File: src/rtl/pll_lock_sequencer.sv
// PLL supervisor: pulses the PLL reset, filters the synchronised lock, stages the output-clock
// enables, and recovers from lock loss or lock timeout with a bounded number of retries.
module pll_lock_sequencer #(
    parameter int unsigned NUM_CLK      = 5,
    parameter int unsigned RST_CYCLES   = 16,
    parameter int unsigned LOCK_FILT    = 64,
    parameter int unsigned STAGE_GAP    = 8,
    parameter int unsigned LOCK_TIMEOUT = 65536,
    parameter int unsigned MAX_RETRY    = 3
) (
    input  logic                             clkin_i,
    input  logic                             reset_i,
    input  logic                             pll_lock_i,
    input  logic                             restart_i,
    input  logic [NUM_CLK-1:0]               en_mask_i,
    output logic                             pll_reset_o,
    output logic [NUM_CLK-1:0]               enclk_o,
    output logic                             sys_rst_o,
    output logic                             clk_rdy_o,
    output logic                             fail_o,
    output logic [$clog2(MAX_RETRY+1)-1:0]   retry_cnt_o
);

    localparam int unsigned RCW = $clog2(RST_CYCLES) + 1;
    localparam int unsigned FCW = $clog2(LOCK_FILT) + 1;
    localparam int unsigned GCW = $clog2(STAGE_GAP) + 1;
    localparam int unsigned TCW = $clog2(LOCK_TIMEOUT) + 1;
    localparam int unsigned SW  = $clog2(NUM_CLK) + 1;
    localparam int unsigned RTW = $clog2(MAX_RETRY + 1);

    localparam logic [RCW-1:0] RstLast  = RCW'(RST_CYCLES - 1);
    localparam logic [FCW-1:0] FiltLast = FCW'(LOCK_FILT - 1);
    localparam logic [GCW-1:0] GapLast  = GCW'(STAGE_GAP - 1);
    localparam logic [TCW-1:0] TmoLast  = TCW'(LOCK_TIMEOUT - 1);
    localparam logic [TCW-1:0] TmoMax   = TCW'(LOCK_TIMEOUT);
    localparam logic [SW-1:0]  StLast   = SW'(NUM_CLK - 1);
    localparam logic [RTW-1:0] RetryMax = RTW'(MAX_RETRY);

    typedef enum logic [2:0] {StRstPll, StWaitLock, StFilter, StEnable, StRun, StFail} state_e;

    state_e               state_q, state_d;
    logic                 sync1_q, lock_s_q;
    logic [RCW-1:0]       rst_cnt_q, rst_cnt_d;
    logic [FCW-1:0]       filt_q, filt_d;
    logic [GCW-1:0]       gap_q, gap_d;
    logic [TCW-1:0]       tmo_q, tmo_d, tmo_inc;
    logic [SW-1:0]        stage_q, stage_d;
    logic [NUM_CLK-1:0]   staged_q, staged_d, mask_q, mask_d;
    logic [RTW-1:0]       retry_q, retry_d, retry_inc;
    logic                 go_enable;
    logic                 pll_reset_q, pll_reset_d, sys_rst_q, sys_rst_d;
    logic                 clk_rdy_q, clk_rdy_d, fail_q, fail_d;
    logic [NUM_CLK-1:0]   enclk_q, enclk_d;

    always_comb begin
        state_d   = state_q;
        rst_cnt_d = rst_cnt_q;
        filt_d    = filt_q;
        gap_d     = gap_q;
        tmo_d     = tmo_q;
        stage_d   = stage_q;
        staged_d  = staged_q;
        mask_d    = mask_q;
        retry_d   = retry_q;
        go_enable = 1'b0;
        tmo_inc   = (tmo_q >= TmoMax) ? tmo_q : tmo_q + TCW'(1);
        retry_inc = (retry_q >= RetryMax) ? retry_q : retry_q + RTW'(1);

        unique case (state_q)
            StRstPll: begin
                if (rst_cnt_q >= RstLast) begin
                    state_d   = StWaitLock;
                    rst_cnt_d = '0;
                    tmo_d     = '0;
                end else begin
                    rst_cnt_d = rst_cnt_q + RCW'(1);
                end
            end
            StWaitLock: begin
                filt_d = '0;
                if (lock_s_q) begin
                    tmo_d = tmo_inc;
                    if (LOCK_FILT <= 1) begin
                        go_enable = 1'b1;
                    end else begin
                        state_d = StFilter;
                        filt_d  = FCW'(1);
                    end
                end else if (tmo_q >= TmoLast) begin
                    retry_d   = retry_inc;
                    state_d   = (retry_inc >= RetryMax) ? StFail : StRstPll;
                    rst_cnt_d = '0;
                    tmo_d     = '0;
                end else begin
                    tmo_d = tmo_inc;
                end
            end
            StFilter: begin
                // The timeout keeps accumulating across filter glitches.
                tmo_d = tmo_inc;
                if (!lock_s_q) begin
                    state_d = StWaitLock;
                    filt_d  = '0;
                end else if (filt_q >= FiltLast) begin
                    go_enable = 1'b1;
                end else begin
                    filt_d = filt_q + FCW'(1);
                end
            end
            StEnable: begin
                if (gap_q >= GapLast) begin
                    gap_d = '0;
                    if (stage_q >= StLast) begin
                        state_d = StRun;
                    end else begin
                        stage_d  = stage_q + SW'(1);
                        staged_d = staged_q | (mask_q & (NUM_CLK'(1) << stage_d));
                    end
                end else begin
                    gap_d = gap_q + GCW'(1);
                end
            end
            StRun, StFail: ;
            default: state_d = StRstPll;
        endcase

        if (go_enable) begin
            state_d  = StEnable;
            filt_d   = '0;
            gap_d    = '0;
            stage_d  = '0;
            mask_d   = en_mask_i;
            staged_d = en_mask_i & NUM_CLK'(1);
        end

        // Lock loss starts a fresh sequence, so the retry budget is restored.
        if ((state_q == StEnable || state_q == StRun) && !lock_s_q) begin
            state_d   = StRstPll;
            rst_cnt_d = '0;
            tmo_d     = '0;
            retry_d   = '0;
        end

        if (restart_i) begin
            state_d   = StRstPll;
            rst_cnt_d = '0;
            tmo_d     = '0;
            filt_d    = '0;
            retry_d   = '0;
        end

        pll_reset_d = (state_d == StRstPll) || (state_d == StFail);
        sys_rst_d   = (state_d != StRun);
        clk_rdy_d   = (state_d == StRun);
        fail_d      = (state_d == StFail);
        enclk_d     = '0;
        if (state_d == StEnable) begin
            enclk_d = staged_d;
        end else if (state_d == StRun) begin
            enclk_d = staged_q & en_mask_i;
        end
    end

    always_ff @(posedge clkin_i or posedge reset_i) begin
        if (reset_i) begin
            state_q     <= StRstPll;
            sync1_q     <= 1'b0;
            lock_s_q    <= 1'b0;
            rst_cnt_q   <= '0;
            filt_q      <= '0;
            gap_q       <= '0;
            tmo_q       <= '0;
            stage_q     <= '0;
            staged_q    <= '0;
            mask_q      <= '0;
            retry_q     <= '0;
            pll_reset_q <= 1'b1;
            sys_rst_q   <= 1'b1;
            clk_rdy_q   <= 1'b0;
            fail_q      <= 1'b0;
            enclk_q     <= '0;
        end else begin
            state_q     <= state_d;
            sync1_q     <= pll_lock_i;
            lock_s_q    <= sync1_q;
            rst_cnt_q   <= rst_cnt_d;
            filt_q      <= filt_d;
            gap_q       <= gap_d;
            tmo_q       <= tmo_d;
            stage_q     <= stage_d;
            staged_q    <= staged_d;
            mask_q      <= mask_d;
            retry_q     <= retry_d;
            pll_reset_q <= pll_reset_d;
            sys_rst_q   <= sys_rst_d;
            clk_rdy_q   <= clk_rdy_d;
            fail_q      <= fail_d;
            enclk_q     <= enclk_d;
        end
    end

    assign pll_reset_o = pll_reset_q;
    assign enclk_o     = enclk_q;
    assign sys_rst_o   = sys_rst_q;
    assign clk_rdy_o   = clk_rdy_q;
    assign fail_o      = fail_q;
    assign retry_cnt_o = retry_q;

endmodule

File: config.mk
export PLATFORM = ihp-sg13g2
export DESIGN_NAME = pll_lock_sequencer
export DESIGN_NICKNAME = d
export VERILOG_FILES = /design/src/rtl/pll_lock_sequencer.sv
export SDC_FILE = /design/constraint.sdc
export NUM_CORES = 1
export LEC_CHECK = 0
export BUFFER_PORTS_ARGS = -buffer_cell sg13g2_buf_2
export CORE_UTILIZATION = 50
export CTS_CLUSTER_DIAMETER = 40
export DETAILED_ROUTE_END_ITERATION = 7
export HOLD_SLACK_MARGIN = 0.12
export PLACE_DENSITY = 0.7
export SYNTH_ARGS = -nofsm -noshare
export SYNTH_HDL_FRONTEND = slang
export SYNTH_SLANG_ARGS = --single-unit
File: constraint.sdc
create_clock -name clkin_i -period 2.5 [get_ports clkin_i]
set_input_delay 0.375 -clock clkin_i [delete_from_list [all_inputs] [get_ports clkin_i]]
set_output_delay 0.375 -clock clkin_i [all_outputs]
set_load 0.02 [all_outputs]
==> results of run 1 <==
-- metal layers --
layer / track usage, % / routed length (um)
Metal2: 16.2 / 4600
Metal3: 11.9 / 4330
Metal5: 0 / 0
Metal4: 0 / 104
-- sequential cells by signal, summed over array words and instances, names as in the netlist, 2 cells and up --
name,count
enclk_o,5
stage_q,4
staged_q,5
state_q,3
tmo_q,17
retry_cnt_o,2
filt_q,6
gap_q,3
rst_cnt_q,4
mask_q,4
-- what timing repair did --
action	in CTS	in global routing
hold endpoints to repair	1	0
endpoints found under the setup margin	0	0
hold buffers	1	0
resized for setup	0	0
-- worst max-delay path, stage by stage, from the launching register on --
cell and delay (ns):
dfrbpq_1 0.19, buf_1 0.17, nand2b_1 0.11, nor4_1 0.46
a221oi_1 0.16, nor2b_1 0.12, buf_1 0.18, mux2_1 0.17
-- area by class of cell --
| class | instances | area, sq um |
|---|---|---|
| Clock buffer | 17 | 392 |
| Timing Repair Buffer | 42 | 348 |
| Sequential cell | 59 | 2890 |
| Multi-Input combinational cell | 247 | 2510 |
| Fill cell | 591 | 4500 |
| Inverter | 20 | 109 |
| Clock inverter | 5 | 27.2 |
-- cell usage in the layout (no fill, tap or decap), drive strengths merged --
cell	netlist	final
nand3b	4	4
a21oi	22	22
mux2	10	10
nor3	12	12
or3	3	3
and4	1	1
and2	11	11
nor4	9	9
nand4	11	11
or4	1	1
nand3	19	19
buf	14	58
nand2b	7	7
xnor2	7	7
dlygate4sd3	0	1
o21ai	26	26
xor2	14	14
nor2b	11	11
and3	7	7
inv	20	25
dfrbpq	59	59
a22oi	5	5
or2	3	3
nor2	35	35
nand2	20	20
a221oi	3	3
a21o	6	6
-- cell families (layout without fill, tap and decap cells) --
logic type             count (synthesis)  in the layout  share of synthesized area, %
AO/OA/AOI/OAI                         62             62                          10.9
XOR/XNOR                              21             21                          5.42
buffers and inverters                 34             84                          4.03
flip-flops                            59             59                          51.4
multiplexers                          10             10                          3.23
AND/OR/NAND/NOR                      154            154                          25.0
-- worst min-delay path by stage --
stage / slack, ns / end / from
finish: 0.19 / lock_s_q / sync1_q
global route: 0.20 / lock_s_q / sync1_q
CTS: 0.20 / lock_s_q / sync1_q
detailed placement: 0.19 / lock_s_q / sync1_q
global placement: 0.18 / lock_s_q / sync1_q
floorplan: 0.18 / lock_s_q / sync1_q
-- power by group --
part	switching (mW)	internal [mW]	total [mW]
logic	0.0295	0.0121	0.0417
registers	0.00197	1.28	1.28
clock network	0.276	0.487	0.764
total	0.308	1.78	2.09
==> metrics, run 1 <==
Cell Count Post-Placement=around 370; Post-Syn Area=about 5600 sq um; setup TNS=0 ns; worst skew pair latency=between 0.3 and 0.4 ns; Required @ worst endpoint=2.71 ns; # setup viols final=0; Hold Crit Class=reg2reg; hold_ws=around 0.19 ns; Syn Area/Cell=roughly 17 sq um; r2r setup slk=a little over 0.8 ns; final-stage net count=396; hpwl dp=6600 um; Total GRT Usage=6.90%; dpl ws=0.783 ns; Post-Layout Cell Count=roughly 400; initial antenna violation count=0; Vias=between 2,000 and 3,000; Diodes inserted=0; register area share after synthesis=51.4%; max_cap viols=0; top cells by count, synth=59 x dfrbpq_1, 35 x nor2_1, 26 x o21ai_1; CP Class=reg2reg; DIE AREA=19,900 sq um; crit path max fanout=8; initial DRC count=158; first-pass GRT wire length=15,400 um; vias in the first global route=2,608; Avg WL per Cell=23.2 um; starting density of the core=between 50 and 60%; top cells by area, synth=dfrbpq_1 51%, nor2_1 4.5%, o21ai_1 4.2%, xor2_1 3.6%, a21oi_1 3.4%; PwrDens=332 nW/um^2; FMAX=596 MHz; RSZ-0062 raised after global routing=false; Remaining DRCs=0; setup bufs post-CTS=0; I/O pins=20; Worst Setup SP=lock_s_q; syn nets=around 350; Max VDD drop=roughly 2200 uV; R2R depth=7; Post-Route WL=9030 um; Yosys cell types=30; Worst EP arrival=1.89 ns; violated checks=fanout limit; count leader, synth=dfrbpq_1; Tightest Pin Transition=0.566 ns; fin crit period=1.68 ns; worst r2r dst=enclk_o[3]; htree depth=4; via density per instance=6.41; GPL Wtd Cong=0.450; Critical Path Sink=enclk_o[3]; Final ANT Viol Nets=0; LEAKAGE=309 nW; outcome=finished with violations; Final Hold Fails=0; top cell type's share of synthesized area=51.4%; Slew Limit Fails=0; Die Y-Extent=approximately 140 um; Syn-to-layout area delta=11.5%; width of the die=141 um; largest net degree at the start of global routing=17; Root Driver=buf_4; top cell type by total area after synthesis=dfrbpq_1; synthesized flop and latch total=59; yosys warns=1; Clock Tree Buf Depth=2; # Taps=0; Synth Instances=340; Final Instance Area=6270 sq um; port bufs=19; Hold Path Depth=0; startpoint types=register; Tot Pwr=2.09 mW; TritonRoute pass-1 iters=4; cts bufs inserted=17; FP Rows=27; clock sink count=~60; core footprint=roughly 11,000 sq um; Tcrit/Tclk final=67.2%; Top FF cell, synth=dfrbpq_1; final worst slack=approximately 0.8 ns; Reg clk slew, reported paths=roughly 0.030 ns; slew margin rel.=77.4%; max-fanout violation count=1; CTS tree=done; Worst Skew=about 0.0057 ns; Congestion Overflow GR=0; ratio of cells with drive above 1 in the final layout=9.74%; Final Core Density=58.2%; placed cell areas=5840 sq um; CP Capture Type=register; R2R Path Start=lock_s_q
(Power assumes the default switching activity.)
==> run 2, diff against run 1 <==
==> constraint.sdc (replaced) <==
create_clock -name clkin_i -period 1.6 [get_ports clkin_i]
set_input_delay 0.24 -clock clkin_i [delete_from_list [all_inputs] [get_ports clkin_i]]
set_output_delay 0.24 -clock clkin_i [all_outputs]
set_load 0.02 [all_outputs]
==> metrics, run 2 (synthesis results as in run 1) <==
Reg clk slew, reported paths=0.03 ns; dpl ws=0.108 ns; slew margin rel.=approximately 88%; commonest non-fill, non-tap cell in the layout=dfrbpq_1; port bufs=19; Required @ worst endpoint=1.82 ns; Vias=2,609; Final Hold Fails=0; Final ANT Viol Nets=0; Clock Tree Buf Depth=2; cts bufs inserted=17; LEAKAGE=approximately 300 nW; GPL Wtd Cong=0.450; RSZ-0062 raised after global routing=false; Syn-to-layout area delta=15.8%; largest registers=tmo_q x17, filt_q x6; CP Class=reg2reg; vias in the first global route=2,674; Total GRT Usage=7.00%; largest net degree at the start of global routing=17; via density per instance=~6.3; htree depth=4; violated checks=fanout limit; max_cap viols=0; worst skew pair latency=0.33 ns; CTS tree=done; Congestion Overflow GR=0; max-fanout violation count=1; final worst slack=0.103 ns; DIE AREA=roughly 20,000 sq um; Remaining DRCs=0; I/O pins=20; starting density of the core=52.2%; FP Rows=27; crit path max fanout=8; Max VDD drop=roughly 4500 uV; # Taps=0; Root Driver=buf_4; Slew Limit Fails=0; setup TNS=0 ns; outcome=finished with violations; Largest register FFs=17; Tcrit/Tclk final=93.6%; TritonRoute pass-1 iters=4; most frequent cells in the layout=59 x dfrbpq_1, 35 x nor2_1, 30 x buf_1; ratio of cells with drive above 1 in the final layout=10.9%; width of the die=141 um; Worst Skew=0.00400 ns; Hold Crit Class=reg2reg; # setup viols final=0; PwrDens=roughly 500 nW/um^2; number of fill cells=559; hpwl dp=6930 um; CP Capture Type=register; Die Y-Extent=141 um; fin crit period=1.50 ns; Avg WL per Cell=about 23 um; startpoint types=register; first-pass GRT wire length=15,500 um; initial antenna violation count=0; final-stage net count=about 420; core footprint=between 10,000 and 15,000 sq um; Post-Route WL=just over 9000 um; Tightest Pin Transition=about 0.30 ns; Diodes inserted=0; FMAX=approximately 670 MHz; Reg with most FFs=tmo_q; Worst EP arrival=1.71 ns; clock sink count=59; initial DRC count=195
-- run 2: cell types whose count changed in the layout (fill, tap and decap cells not counted), sizes merged --
cell,delta
buf,+15
dlygate4sd3,+6
-- run 2: layout make-up --
type | count | area (sq um) | area share [%]
Sequential cell | 59 | 2890 | 44.4
Multi-Input combinational cell | 247 | 2510 | 38.5
Clock buffer | 17 | 392 | 6.02
Timing Repair Buffer | 63 | 588 | 9.03
Inverter | 20 | 109 | 1.67
Clock inverter | 5 | 27.2 | 0.418
-- run 2: power breakdown --
group	switching (mW)	internal [mW]
logic	0.0469	0.0283
registers	0.00383	2.00
clock network	0.420	0.761
-- run 2: per-layer routing --
metal | global-route usage [%] | wire length, um
Metal5 | 0 | 0
Metal4 | 0 | 233
Metal3 | 11.5 | 4300
Metal2 | 17.2 | 4800
-- run 2: worst max-delay path, stage by stage, from the launching register on --
cell,delay (ns)
dfrbpq_1,0.24
nand4_1,0.18
nor4_2,0.27
nand4_1,0.22
a21oi_2,0.21
and3_1,0.16
mux2_1,0.09
-- run 2: metrics by stage --
step	area [sq um]	total power [mW]	std cells	hold slack, ns	util, %
after global routing	6510	3.36	411	0.204	60.4
after CTS	6490	3.29	408	0.194	60.2
after floorplan	5620	2.06	340	0.184	-
after global placement	5960	2.08	379	0.186	55.3
after detailed placement	5960	2.09	379	0.184	55.3
final	6510	3.26	411	0.193	60.4
-- run 2: path summary, 6_finish.rpt --
check                           slack [ns]  depth (start not counted)         end       from
min in group asynchronous             0.21                          2    lock_s_q    reset_i
worst max register to register        0.10                          6  enclk_o[4]  tmo_q[14]
max in group asynchronous             0.94                          4    tmo_q[5]    reset_i
worst max-delay path                  0.10                          6  enclk_o[4]  tmo_q[14]
worst min-delay path                  0.19                          0    lock_s_q    sync1_q
worst min register to register        0.19                          0    lock_s_q    sync1_q
-- run 2: timing repair --
item,CTS,global route
setup endpoints to repair,0,5
resized for setup,0,0
setup buffers,0,3
hold endpoints to repair,8,0
hold buffers,7,0
==> run 3, diff against run 2 <==
--- a/config.mk
+++ b/config.mk
@@ -11,6 +11,7 @@
 export DETAILED_ROUTE_END_ITERATION = 7
 export HOLD_SLACK_MARGIN = 0.12
 export PLACE_DENSITY = 0.7
+export REMOVE_ABC_BUFFERS = 1
 export SYNTH_ARGS = -nofsm -noshare
 export SYNTH_HDL_FRONTEND = slang
 export SYNTH_SLANG_ARGS = --single-unit
==> metrics, run 3 (synthesis results as in run 1) <==
outcome=finished with violations; violated checks=fanout limit; Vias=around 2,600; Worst EP arrival=1.73 ns; Worst Skew=between 0.006 and 0.007 ns; GPL Wtd Cong=0.498; LEAKAGE=296 nW; CP Class=reg2reg; Slew Limit Fails=0; max-fanout violation count=1; Post-Route WL=9560 um; Reg clk slew, reported paths=0.03 ns; net load switching power=~0.47 mW; port bufs=19; most frequent cells in the layout=59 x dfrbpq_1, 35 x nor2_1, 30 x buf_1; Max VDD drop=4110 uV; Reg with most FFs=tmo_q; # Taps=0; fin crit period=1.52 ns; Tightest Pin Transition=between 0.3 and 0.4 ns; startpoint types=register; largest registers=tmo_q x17, filt_q x6; initial DRC count=158; crit path max fanout=7; initial antenna violation count=0; Pint=2.79 mW; ratio of cells with drive above 1 in the final layout=11.4%; vias in the first global route=around 2,600; Syn-to-layout area delta=16.0%; slew margin rel.=87.8%; commonest non-fill, non-tap cell in the layout=dfrbpq_1; DIE AREA=19,900 sq um; starting density of the core=52.2%; TritonRoute pass-1 iters=4; clock sink count=59; Reg power frac=just over 60%; Hold Crit Class=reg2reg; core footprint=10,800 sq um; Largest register FFs=17; via density per instance=between 6 and 7; worst skew pair latency=0.33 ns; I/O pins=20; first-pass GRT wire length=~16,000 um; FMAX=657 MHz; Diodes inserted=0; Die Y-Extent=around 140 um; Sw Share=14.5%; Congestion Overflow GR=0; Clock Tree Buf Depth=2; Final ANT Viol Nets=0; largest net degree at the start of global routing=17; Avg WL per Cell=around 23 um; Tcrit/Tclk final=roughly 95%; Total GRT Usage=7.15%; Final Hold Fails=0; cts bufs inserted=17; max_cap viols=0; RSZ-0062 raised after global routing=false; PwrDens=500 nW/um^2; CP Capture Type=register; # setup viols final=0; final-stage net count=417; Required @ worst endpoint=1.81 ns; htree depth=4; width of the die=141 um; number of fill cells=576; Tot Pwr=3.26 mW; setup TNS=0 ns; hpwl dp=7090 um; clock power share=between 30% and 40%; Root Driver=buf_4; FP Rows=27; Comb pwr share=2.4%; CTS tree=done; Remaining DRCs=0
==> run 3: stage by stage <==
step	instances	hold slack [ns]	utilization, %	cell area (sq um)	worst slack, ns
5_1_grt	411	0.208	60.6	6530	0.00645
6_report	411	0.197	60.6	6530	0.0770
2_1_floorplan	326	0.184	-	5510	-0.371
3_5_place_dp	382	0.191	55.5	5980	0.0948
4_1_cts	411	0.199	60.4	6510	0.0703
3_3_place_gp	382	0.193	55.5	5980	0.142
==> run 3: power by group through the flow <==
stage                     Clock, mW  Sequential [mW]  Combinational [mW]
after floorplan                   0             2.02              0.0348
after global routing           1.28             2.00              0.0859
after CTS                      1.21             2.00              0.0769
after global placement            0             2.02              0.0651
final                          1.18             2.00              0.0768
after detailed placement          0             2.02              0.0663
==> run 3: routing by layer <==
metal | vias up | track usage (%) | part of all wire, % | wire length [um]
Metal1 | 1365 | - | - | -
Metal2 | 1158 | 18.0 | 53 | 5080
Metal3 | 61 | 11.4 | 43 | 4130
Metal4 | 4 | 0 | 2.9 | 281
Metal5 | - | 0 | 0.63 | 60
==> run 3: path summary, 6_finish.rpt <==
path | cells past startpoint | endpoint | from | slack, ns
max in group asynchronous | 4 | retry_cnt_o[1] | reset_i | 0.96
min in group asynchronous | 3 | tmo_q[6] | reset_i | 0.33
max reg2reg | 7 | enclk_o[4] | tmo_q[6] | 0.08
min | 0 | lock_s_q | sync1_q | 0.20
min reg2reg | 0 | lock_s_q | sync1_q | 0.20
max | 7 | enclk_o[4] | tmo_q[6] | 0.08
==> run 3: repair_timing <==
item | in CTS | in global routing
gates resized for setup | 0 | 2
hold buffers | 7 | 0
setup buffers | 0 | 0
endpoints found under the hold margin | 8 | 0
endpoints found under the setup margin | 0 | 7
==> run 3: cell type report <==
cell class                      instances  area [sq um]  share of cell area, %
Multi-Input combinational cell        247          2520                   38.6
Clock inverter                          5          27.2                  0.417
Inverter                               20           109                   1.67
Timing Repair Buffer                   63           588                   9.01
Sequential cell                        59          2890                   44.3
Clock buffer                           17           392                   6.00
==> run 3: worst max-delay path: stages, from the launching register on <==
cell	delay, ns
dfrbpq_1	0.21
nand4_1	0.20
nor4_2	0.26
and4_1	0.19
nor4_1	0.06
nor2b_1	0.18
buf_8	0.14
mux2_1	0.16
